### src/rtl/qam16_rx_demod_if.sv
// Sample-in / byte-out bundle for qam16_rx_demod; slave is the demodulator side,
// master is the sample source and byte consumer.
interface qam16_rx_demod_if #(
  parameter int FIFO_DEPTH = 8
);
  localparam int LW = $clog2(FIFO_DEPTH) + 1;

  logic signed [15:0] din_i;
  logic signed [15:0] din_q;
  logic               din_valid;
  logic [7:0]         dout_byte;
  logic               dout_valid;
  logic               dout_ready;
  logic [LW-1:0]      fifo_level;
  logic               overflow;

  modport master (
    output din_i, din_q, din_valid, dout_ready,
    input  dout_byte, dout_valid, fifo_level, overflow
  );

  modport slave (
    input  din_i, din_q, din_valid, dout_ready,
    output dout_byte, dout_valid, fifo_level, overflow
  );
endinterface

### src/rtl/qam16_rx_demod.sv
// QAM-16 hard-decision demod: decimate, slice, pack nibble pairs into a show-ahead byte FIFO.
// Last sample to dout_valid is 2 cycles; input never stalls, full FIFO drops bytes (sticky overflow); QAM16_RX_GRAY_EN selects Gray demap.
module qam16_rx_demod #(
  parameter int AMP        = 8192,
  parameter int SPS        = 1,
  parameter int PHASE      = 0,
  parameter int FIFO_DEPTH = 8
) (
  input  logic              clk,
  input  logic              reset,
  qam16_rx_demod_if.slave   bus
);
  localparam int AW = $clog2(FIFO_DEPTH);
  localparam int CW = (SPS > 1) ? $clog2(SPS) : 1;
  localparam logic [CW-1:0] PH_LAST = CW'(SPS - 1);
  localparam logic [CW-1:0] PH_SEL  = CW'(PHASE);
  localparam logic signed [17:0] THRESH = 18'(2 * AMP);
  localparam logic [AW:0] FULL_CNT = (AW + 1)'(FIFO_DEPTH);

  function automatic logic [1:0] level(input logic signed [15:0] x);
    logic signed [17:0] xs;
    xs = {{2{x[15]}}, x};
    if (xs < -THRESH)     return 2'd0;
    else if (xs < 18'sd0) return 2'd1;
    else if (xs < THRESH) return 2'd2;
    else                  return 2'd3;
  endfunction

  function automatic logic [1:0] demap(input logic [1:0] idx);
`ifdef QAM16_RX_GRAY_EN
    return {idx[1], idx[1] ^ idx[0]};
`else
    return idx;
`endif
  endfunction

  logic [CW-1:0] ph;
  logic          take;
  logic          sym_vld;
  logic [3:0]    sym_nib;
  logic          half;
  logic [3:0]    hi_nib;
  logic          push;
  logic [7:0]    push_dat;

  assign take = bus.din_valid && (ph == PH_SEL);

  always_ff @(posedge clk) begin
    if (reset) begin
      ph <= '0;
    end else if (bus.din_valid) begin
      ph <= (ph == PH_LAST) ? '0 : ph + 1'b1;
    end
  end

  always_ff @(posedge clk) begin
    if (reset) begin
      sym_vld <= 1'b0;
      sym_nib <= '0;
    end else begin
      sym_vld <= take;
      if (take) sym_nib <= {demap(level(bus.din_i)), demap(level(bus.din_q))};
    end
  end

  // half set means hi_nib holds the first nibble of the byte in progress
  always_ff @(posedge clk) begin
    if (reset) begin
      half   <= 1'b0;
      hi_nib <= '0;
    end else if (sym_vld) begin
      if (!half) hi_nib <= sym_nib;
      half <= !half;
    end
  end

  assign push     = sym_vld && half;
  assign push_dat = {hi_nib, sym_nib};

  logic [7:0]    mem [FIFO_DEPTH];
  logic [AW-1:0] wr_ptr;
  logic [AW-1:0] rd_ptr;
  logic [AW:0]   count;
  logic          ovf;
  logic          empty;
  logic          full;
  logic          pop;
  logic          push_ok;

  assign empty   = (count == '0);
  assign full    = (count == FULL_CNT);
  assign pop     = !empty && bus.dout_ready;
  // A pop in the same cycle frees the slot, so a push into a full FIFO still lands
  assign push_ok = push && (!full || pop);

  always_ff @(posedge clk) begin
    if (reset) begin
      wr_ptr <= '0;
      rd_ptr <= '0;
      count  <= '0;
      ovf    <= 1'b0;
    end else begin
      if (push_ok) wr_ptr <= wr_ptr + 1'b1;
      if (pop)     rd_ptr <= rd_ptr + 1'b1;
      if (push_ok && !pop)      count <= count + 1'b1;
      else if (!push_ok && pop) count <= count - 1'b1;
      if (push && !push_ok) ovf <= 1'b1;
    end
  end

  always_ff @(posedge clk) begin
    if (push_ok && !reset) mem[wr_ptr] <= push_dat;
  end

  assign bus.dout_valid = !empty;
  assign bus.dout_byte  = empty ? 8'h00 : mem[rd_ptr];
  assign bus.fifo_level = count;
  assign bus.overflow   = ovf;
endmodule

### src/flat_wrapper.sv
// flat-port wrapper written by rule: the top's interface ports become plain ports
module qam16_rx_demod_flat 
#(
  parameter int AMP        = 8192,
  parameter int SPS        = 1,
  parameter int PHASE      = 0,
  parameter int FIFO_DEPTH = 8
)
  (clk, reset, bus_din_i, bus_din_q, bus_din_valid, bus_dout_ready, bus_dout_byte, bus_dout_valid, bus_fifo_level, bus_overflow);
  qam16_rx_demod_if #(.FIFO_DEPTH(FIFO_DEPTH)) bus_i ();
  input  logic clk;
  input  logic reset;
  input wire logic [$bits(bus_i.din_i)-1:0] bus_din_i;
  input wire logic [$bits(bus_i.din_q)-1:0] bus_din_q;
  input wire logic [$bits(bus_i.din_valid)-1:0] bus_din_valid;
  input wire logic [$bits(bus_i.dout_ready)-1:0] bus_dout_ready;
  output wire logic [$bits(bus_i.dout_byte)-1:0] bus_dout_byte;
  output wire logic [$bits(bus_i.dout_valid)-1:0] bus_dout_valid;
  output wire logic [$bits(bus_i.fifo_level)-1:0] bus_fifo_level;
  output wire logic [$bits(bus_i.overflow)-1:0] bus_overflow;
  assign bus_i.din_i = bus_din_i;
  assign bus_i.din_q = bus_din_q;
  assign bus_i.din_valid = bus_din_valid;
  assign bus_i.dout_ready = bus_dout_ready;
  assign bus_dout_byte = bus_i.dout_byte;
  assign bus_dout_valid = bus_i.dout_valid;
  assign bus_fifo_level = bus_i.fifo_level;
  assign bus_overflow = bus_i.overflow;
  qam16_rx_demod #(.AMP(AMP), .SPS(SPS), .PHASE(PHASE), .FIFO_DEPTH(FIFO_DEPTH)) u_core (.clk(clk), .reset(reset), .bus(bus_i));
endmodule
### config.mk
export PLATFORM = asap7
export DESIGN_NAME = qam16_rx_demod_flat
export DESIGN_NICKNAME = d
export VERILOG_FILES = /design/src/rtl/qam16_rx_demod_if.sv /design/src/rtl/qam16_rx_demod.sv /design/src/flat_wrapper.sv
export SDC_FILE = /design/constraint.sdc
export NUM_CORES = 1
export LEC_CHECK = 0
export ABC_AREA = 1
export BUFFER_PORTS_ARGS = -buffer_cell BUFx4_ASAP7_75t_R
export CAP_MARGIN = 20
export CELL_PAD_IN_SITES_DETAIL_PLACEMENT = 1
export CELL_PAD_IN_SITES_GLOBAL_PLACEMENT = 2
export CORE_MARGIN = 0.5
export CORE_UTILIZATION = 42
export CORNER = BC
export DETAILED_ROUTE_END_ITERATION = 7
export PLACE_DENSITY_LB_ADDON = 0.2
export SLEW_MARGIN = 15
export SYNTH_ARGS = -nofsm -noshare
export SYNTH_HDL_FRONTEND = slang
export SYNTH_SLANG_ARGS = --single-unit
### constraint.sdc
# times in ps, capacitances in fF
create_clock -name clk -period 380 [get_ports clk]
set_input_delay 114 -clock clk [delete_from_list [all_inputs] [get_ports clk]]
set_output_delay 114 -clock clk [all_outputs]
set_load 1 [all_outputs]
# Word level (Yosys, flattened, before mapping)
# Memory sizes are Yosys's and may differ from the RTL's. A register that Yosys moved wholly into a read port is not among the register bits.
# Index checks and enable logic that the tools add are counted.
# W data, S select, Z words.
# op_classes
n_mux,14
order_cmp,6
add_sub_neg,5
bitwise_logic,2
reduce_logical,18
n_eq_ne,1
# op_table
op,count
$lt A16 B1 Y1 const B,2
$lt A16 B15 Y1 const B,2
$lt A16 B16 Y1 const B,2
$logic_and A1 B1 Y1,8
$mux W2,4
$mux W4,2
$mux W8,1
$add A3 B1 Y3 const B,2
$logic_not A1 Y1,6
$mux W3,2
$mux W1,5
$add A4 B1 Y4 const B,1
$eq A4 B4 Y1 const B,1
$logic_not A4 Y1,1
$sub A4 B1 Y4 const B,1
$not A1 Y1,2
$reduce_and A2 Y1,1
$reduce_bool A2 Y1,1
$add A1 B1 Y1 const B,1
$logic_or A1 B1 Y1,1
# totals
regBits,22
ram_bits,64
n_memories,1
# memory_table
memory,depth,word_bits,rd,rd_clocked_by_memory_dff,wr,line_no,source
u_core.mem,8,8,1,1,1,qam16_rx_demod.sv:80,logic [7:0] mem [FIFO_DEPTH];

# Logic depth before layout (Yosys ltp)
# Gate-level depths: netlist of run 1.
# logic_depth
depth_word,9
mapped_depth,10
mapped_depth_nobuf,10

# Worst setup path before layout of run 1
# No wires, ideal clock.
# synth_timing
kind,register to output
start,"register u_core.count[0], in the netlist u_core.bus.fifo_level[0]"
end,output port bus_dout_byte[0]
stages_incl_launch_ff,6
t_arrival_ps,158.3
setup_slack_ps,107.7
t_required_ps,266.0
path_cell_list,DFFHQNx1 NAND2x1 NOR2x2 NAND2x1 OAI21x1 NOR2x1
# synth_via
elab_chain_len,2
# synth_lines
item,line_no,source
from (decl),qam16_rx_demod.sv:83,logic [AW:0] count;
from (signal assigned),qam16_rx_demod.sv:105,if (push_ok && !pop) count <= count + 1'b1;
from (signal assigned),qam16_rx_demod.sv:106,else if (!push_ok && pop) count <= count - 1'b1;
$logic_not A4 Y1,qam16_rx_demod.sv:90,assign empty = (count == '0);
$mux W8,qam16_rx_demod.sv:116,assign bus.dout_byte = empty ? 8'h00 : mem[rd_ptr];
to (decl),flat_wrapper.sv:17,output wire logic [$bits(bus_i.dout_byte)-1:0] bus_dout_byte;
# No other way between the ends.

# Worst setup path after layout of run 1
# layout_timing
start,"register u_core.count[0], in the netlist u_core.bus.fifo_level[0]"
end,output port bus_dout_byte[1]
# Same word-level chain as after synthesis.

==> results of run 1 <==
[final cells by class]
cell class,count,area (sq um),share of cell area
flip-flops and latches,88,25.7,0.365
clock buffers,15,1.76,0.0251
clock inverters,1,0.0729,0.00104
repair buffers,27,2.84,0.0404
inverters,93,4.18,0.0595
multi-input cells,310,33.2,0.471
well taps,92,2.68,0.0381
[sequential cells by signal (all words and copies together) (netlist names), named ones only]
name and cells:
u_core.bus.fifo_level 4, u_core.wr_ptr 3, u_core.bus.overflow 1, u_core.half 1, u_core.hi_nib 4, u_core.mem 64, u_core.rd_ptr 3, u_core.sym_nib 4
u_core.sym_vld 1
[layer usage]
metal	wire, microns	part of all wire	GRT usage	vias to the layer above
M1	-	-	-	1709
M2	551	0.43	0.203	2363
M3	663	0.51	0.198	112
M4	46	0.036	0.0159	25
M5	27	0.021	0.0290	0
M6	0	0	0	0
M7	0	0	0	-
[cell usage in the layout (no fill, tap or decap), types with 2 or more instances in the layout]
master    count
BUFx2         2
NAND2x1      23
BUFx4        30
BUFx3         3
NAND3x2       2
AO21x1       66
NOR3x1        2
AOI21x1      11
INVx1        90
OA211x2       4
BUFx4f        2
NOR2x2        2
BUFx12        2
INVx4         2
OA21x2        6
BUFx6f        3
NOR2x1       19
AND3x1       14
INVx3         2
OAI21x1     144
AND2x2        5
OR2x2         2
DFFHQNx1     88
NAND2x2       8
[logic make-up after synthesis]
| group | Yosys count |
|---|---|
| AOI/OAI and AO/OA | 231 |
| and+or+nand+nor | 78 |
| DFF | 88 |
| adders and majority gates | 1 |
| buffers and inverters | 125 |
[critical path: cells and delay by family (launching register included)]
family / cells / cell delay (ps)
buf+inv: 1 / 20
flops: 1 / 57
simple gates: 4 / 101
compound gates: 1 / 19
[worst paths after layout]
path / startpoint / to / cells after the start
hold reg to reg: u_core.mem[3][6]$_DFFE_PP_ / u_core.mem[3][6]$_DFFE_PP_ / 3
setup reg to reg: u_core.bus.fifo_level[0]$_SDFFE_PP0P_ / u_core.mem[3][3]$_DFFE_PP_ / 7
hold / removal: u_core.mem[3][6]$_DFFE_PP_ / u_core.mem[3][6]$_DFFE_PP_ / 3
setup / recovery: u_core.bus.fifo_level[0]$_SDFFE_PP0P_ / bus_dout_byte[1] / 6
[per-stage QoR]
step	power [mW]	utilization	cells	setup slack [ps]
floorplan	0.706	-	523	108
global placement	0.785	0.442	610	71.4
detailed placement	0.790	0.442	610	68.3
CTS	1.01	0.454	626	12.6
global route	1.04	0.454	626	7.04
finish	1.00	0.454	626	15.9
[power groups by stage]
stage	Combinational, mW	Clock, mW	Sequential, mW
floorplan	0.291	0	0.416
global placement	0.355	0	0.431
detailed placement	0.358	0	0.431
CTS	0.359	0.236	0.417
global route	0.374	0.245	0.419
finish	0.356	0.232	0.417
==> results.cfg, run 1 <==
[power_and_ir_drop]
swShare = 0.349
p_sw_uw = 351
internal-power_uw = 653
power_frac_comb = 0.354
p_leak_nw = 42.5
ir_worst_vdd_mv = 3.24
pwr-share-clk = 0.231
powerDensity_nw_per_um2 = 14300
pwr-share-seq = 0.415

[sta]
final_hold_viol_count = 0
finClkSkew_ps = 2.60
fmax_ghz = 2.75
grt_setup_unrepaired = false
max_slew_margin = 0.520
layout_min_cycle_time_ps = 364
whs_ps = 42.3
setup_viol_count_final = 0
report.final.slew_viol_count = 0
fin_setup_tns_ps = 0
fin_crit_sh = 0.958
worst_pin_slew_ps = 154

[hold_path]
hold_path.class = flip-flop to flip-flop

[cells_and_area]
nets = 566
syn2layout_area_growth_pct = 6.96
final_area_sq_um = 70.4
antennaDiodeCount = 0
nFillCells = 1023
layout-drive-gt1-share = 0.140

[logic_synthesis]
synth.distinct_cells = 23
synth-simple-area-share = 0.122
synth_comb_area_leader = compound AO/OA/AOI/OAI gates
syn_area_sq_um = 65.8
ys.warnings.count = 1
yosysTopAreaCell = DFFHQNx1
synth_top_area_frac = 0.390
synth_compound_area_frac = 0.379
ys_seq_elements = 88
async_flop_share = 0
synth_xor_area_frac = 0
synth_common_cells = OAI21x1, INVx1, DFFHQNx1
yosys.area_share.adder = 0.00310
syn_nets = 560
synth-seq-area-share = 0.390
yosysMostFrequentCell = OAI21x1
ys.flop_type = DFFHQNx1
synthTopCellsByArea = DFFHQNx1, OAI21x1, AO21x1
syn_avg_cell_area_sq_um = 0.126
syn_inst = 523

[floorplan]
pin_count = 50
die_width_microns = 13.5
fp.dieH_microns = 13.5
die-area_sq_um = 183
core_area_sq_um = 155
start_util = 0.425
rows = 46

[routing]
final_antenna_net_count = 0
postRouteWirelength_mm = 1.29
routedWlPerCell_microns = 2.06
drt-initial-drc-count = 89
drc_errors = 0
vias = 4209
avgViaCountPerCell = 6.72
firstDrtPassIters = 3

[clock_network]
ctsHtreeMaxLevel = 3
cts-root-buf = BUFx4
path_clk_slew_ps = 20
cts_tree = built
numCtsBuffers = 9
cts.sinks = 88
holdBufCountCts = 0
insertion_delay_ps = 48
cts_setup_buffers = 0
cts-resized-gates = 0
clock_path_buffers = 2

[critical_path]
critical_path_required_ps = 266
reg2reg_setup_slack_ps = 133
slowest_stage = DFFHQNx1
cp_common_cell = NAND2x1
worstPathArrival_ps = 250
slowest_delay_ps = 57
path_cells = NAND2x1, NOR2x2, NAND2x1, OAI21x1, NOR2x1, BUFx4
setup.worst_path.start_class = flip-flop
path_class = flip-flop to output port
crit_fanout = 9
end_kind = output port

[placed_design]
port_buffers = 21
place_congestion = 0.534
place_hpwl_microns = 892
placed_area_sq_um = 68.5

[global_routing]
grt_overflow = 0
grt_pass1_wl_mm = 2.03
grt_pass1_vias = 4164
grt_usage = 0.0925
grt_start_max_net_pins = 33

[run]
cap_viol_max_count = 0

[status]
status = completed
(Power assumes the default switching activity.)
==> run 2, diff against run 1 <==
- GPL_TIMING_DRIVEN: unset -> 0
==> run 2 against run 1 <==
Sequential cell count stayed put. Cell count is 4.0% higher. Via count up 5.9%. Cell area increased by 3.3%. Core utilization grew 1.5 points. Register-to-register slack about the same. Sequential power shrank 3%. Non-clock buffer count increased by 26. Largest cell class unchanged. Highest routed layer unchanged.
==> results.cfg, run 2 (synthesis results as in run 1) <==
[status]
status = completed

[placed_design]
place_congestion = 0.537
dp_cells = 636
port_buffers = 21
place_hpwl_mm = 1.02
placed_area_sq_um = 70.6

[sta]
max_slew_margin = 0.684
fmax_ghz = 2.74
whs_ps = 42.7
grt_setup_unrepaired = false
fin_crit_sh = 0.962
final_hold_viol_count = 0
finClkSkew_ps = 3.11
report.final.slew_viol_count = 0
worst_pin_slew_ps = 101
setup_viol_count_final = 0
fin_setup_tns_ps = 0
layout_min_cycle_time_ps = 365

[power_and_ir_drop]
powerDensity_nw_per_um2 = 14300
p_leak_nw = 45.6
ir_worst_vdd_mv = 3.05
p_sw_uw = 359
power_frac_comb = 0.367
finalPower_mw = 1.04
pwr-share-seq = 0.388
swShare = 0.345
internal-power_uw = 681
pwr-share-clk = 0.245

[floorplan]
core_area_sq_um = 155
pin_count = 50
die-area_sq_um = 183
rows = 46
start_util = 0.425
fp.dieH_microns = 13.5
die_width_microns = 13.5

[hold_path]
hold_path.class = flip-flop to flip-flop

[cells_and_area]
final_cell_count_no_fill = 651
nets = 592
syn2layout_area_growth_pct = 10.5
regArea_sq_um = 25.7
final_area_sq_um = 72.7
mostFrequentLayoutCell = OAI21x1
antennaDiodeCount = 0
final_cell_mix = OAI21x1, INVx1, DFFHQNx1, AO21x1, BUFx4
largest_reg_flops = 64
layout-drive-gt1-share = 0.179
multi_input_area_sq_um = 33.2
nFillCells = 1053
largest_register = u_core.mem

[critical_path]
crit_fanout = 10
reg2reg_setup_slack_ps = 134
r2r_start = u_core.bus.fifo_level[0]$_SDFFE_PP0P_
worstPathArrival_ps = 251
crit_end = bus_dout_byte[5]
reg2regPathDepth = 10
end_kind = output port
worstReg2RegEnd = u_core.bus.fifo_level[2]$_SDFFE_PP0P_
path_class = flip-flop to output port
setup.worst_path.start_class = flip-flop
critical_path_required_ps = 266

[routing]
firstDrtPassIters = 4
vias = 4457
drc_errors = 0
drt-initial-drc-count = 60
postRouteWirelength_mm = 1.40
routedWlPerCell_microns = 2.14
final_antenna_net_count = 0
avgViaCountPerCell = 6.85

[global_routing]
gr-usage-m3 = 0.209
gr-usage-m2 = 0.237
grt_pass1_wl_mm = 2.21
gr-usage-m4 = 0.0152
grt_usage = 0.101
grt_overflow = 0
top_usage_layer = M2
grt_start_max_net_pins = 14
grt_pass1_vias = 4283

[clock_network]
clock_path_buffers = 2
path_clk_slew_ps = 19
insertion_delay_ps = 49
cts_tree = built
numCtsBuffers = 9
cts-root-buf = BUFx4
ctsHtreeMaxLevel = 3
cts.sinks = 88

[run]
cap_viol_max_count = 0
==> run 2: cell count changes in the layout (fill, tap and decap cells not counted), sizes merged <==
cell  change
INV       -1
BUF      +26
==> run 2: power by group through the flow <==
stage	Clock (mW)	Sequential (mW)	Combinational, mW
after floorplan	0	0.416	0.291
after global placement	0	0.418	0.380
final	0.254	0.404	0.382
after CTS	0.257	0.404	0.385
after detailed placement	0	0.418	0.384
after global routing	0.266	0.405	0.401
==> run 2: area by class of cell <==
cell class              instances  share of cell area
clock buffers                  15              0.0283
repair buffers                 21              0.0295
multi-input cells             310               0.456
plain buffers                  32              0.0385
flip-flops and latches         88               0.353
well taps                      92              0.0369
inverters                      93              0.0576
==> run 2: what timing repair did <==
item                                    4_1_cts  5_1_grt
hold buffers                                  0        0
hold endpoints to repair                      0        0
gates resized for setup                       0        1
endpoints found under the setup margin        0        2
setup buffers                                 0        0
==> run 2: metrics by stage <==
step / setup slack, ps / utilization
floorplan: 108 / -
finish: 14.5 / 0.469
global route: 1.67 / 0.469
global placement: 65.0 / 0.456
CTS: 8.36 / 0.469
detailed placement: 64.8 / 0.456
==> run 2: worst min-delay path by stage <==
stage / from / endpoint / slack (ps) / cells after the start
5_1_grt: u_core.mem[5][3]$_DFFE_PP_ / u_core.mem[5][3]$_DFFE_PP_ / 45 / 3
6_report: u_core.rd_ptr[2]$_SDFFE_PP0P_ / flip-flop / 43 / 2
3_3_place_gp: u_core.mem[3][3]$_DFFE_PP_ / u_core.mem[3][3]$_DFFE_PP_ / 42 / 3
4_1_cts: u_core.mem[7][7]$_DFFE_PP_ / u_core.mem[7][7]$_DFFE_PP_ / 43 / 3
2_1_floorplan: u_core.rd_ptr[2]$_SDFFE_PP0P_ / flip-flop / 41 / 2
3_5_place_dp: u_core.mem[7][7]$_DFFE_PP_ / u_core.mem[7][7]$_DFFE_PP_ / 43 / 3
==> run 2: layer usage <==
metal / routed length [microns] / vias to the layer above
M1: - / 1760
M2: 596 / 2537
M3: 719 / 136
M4: 54 / 24
M5: 26 / 0
M6: 0 / 0
M7: 0 / -
==> run 2: critical path: stages, from the launching register on <==
cell and delay, ps:
DFFHQNx1 38, BUFx2 22, INVx1 24, BUFx3 27, AO21x1 19, AO21x1 18
NAND2x1 12, OAI21x1 9, NOR2x1 10, BUFx4 19
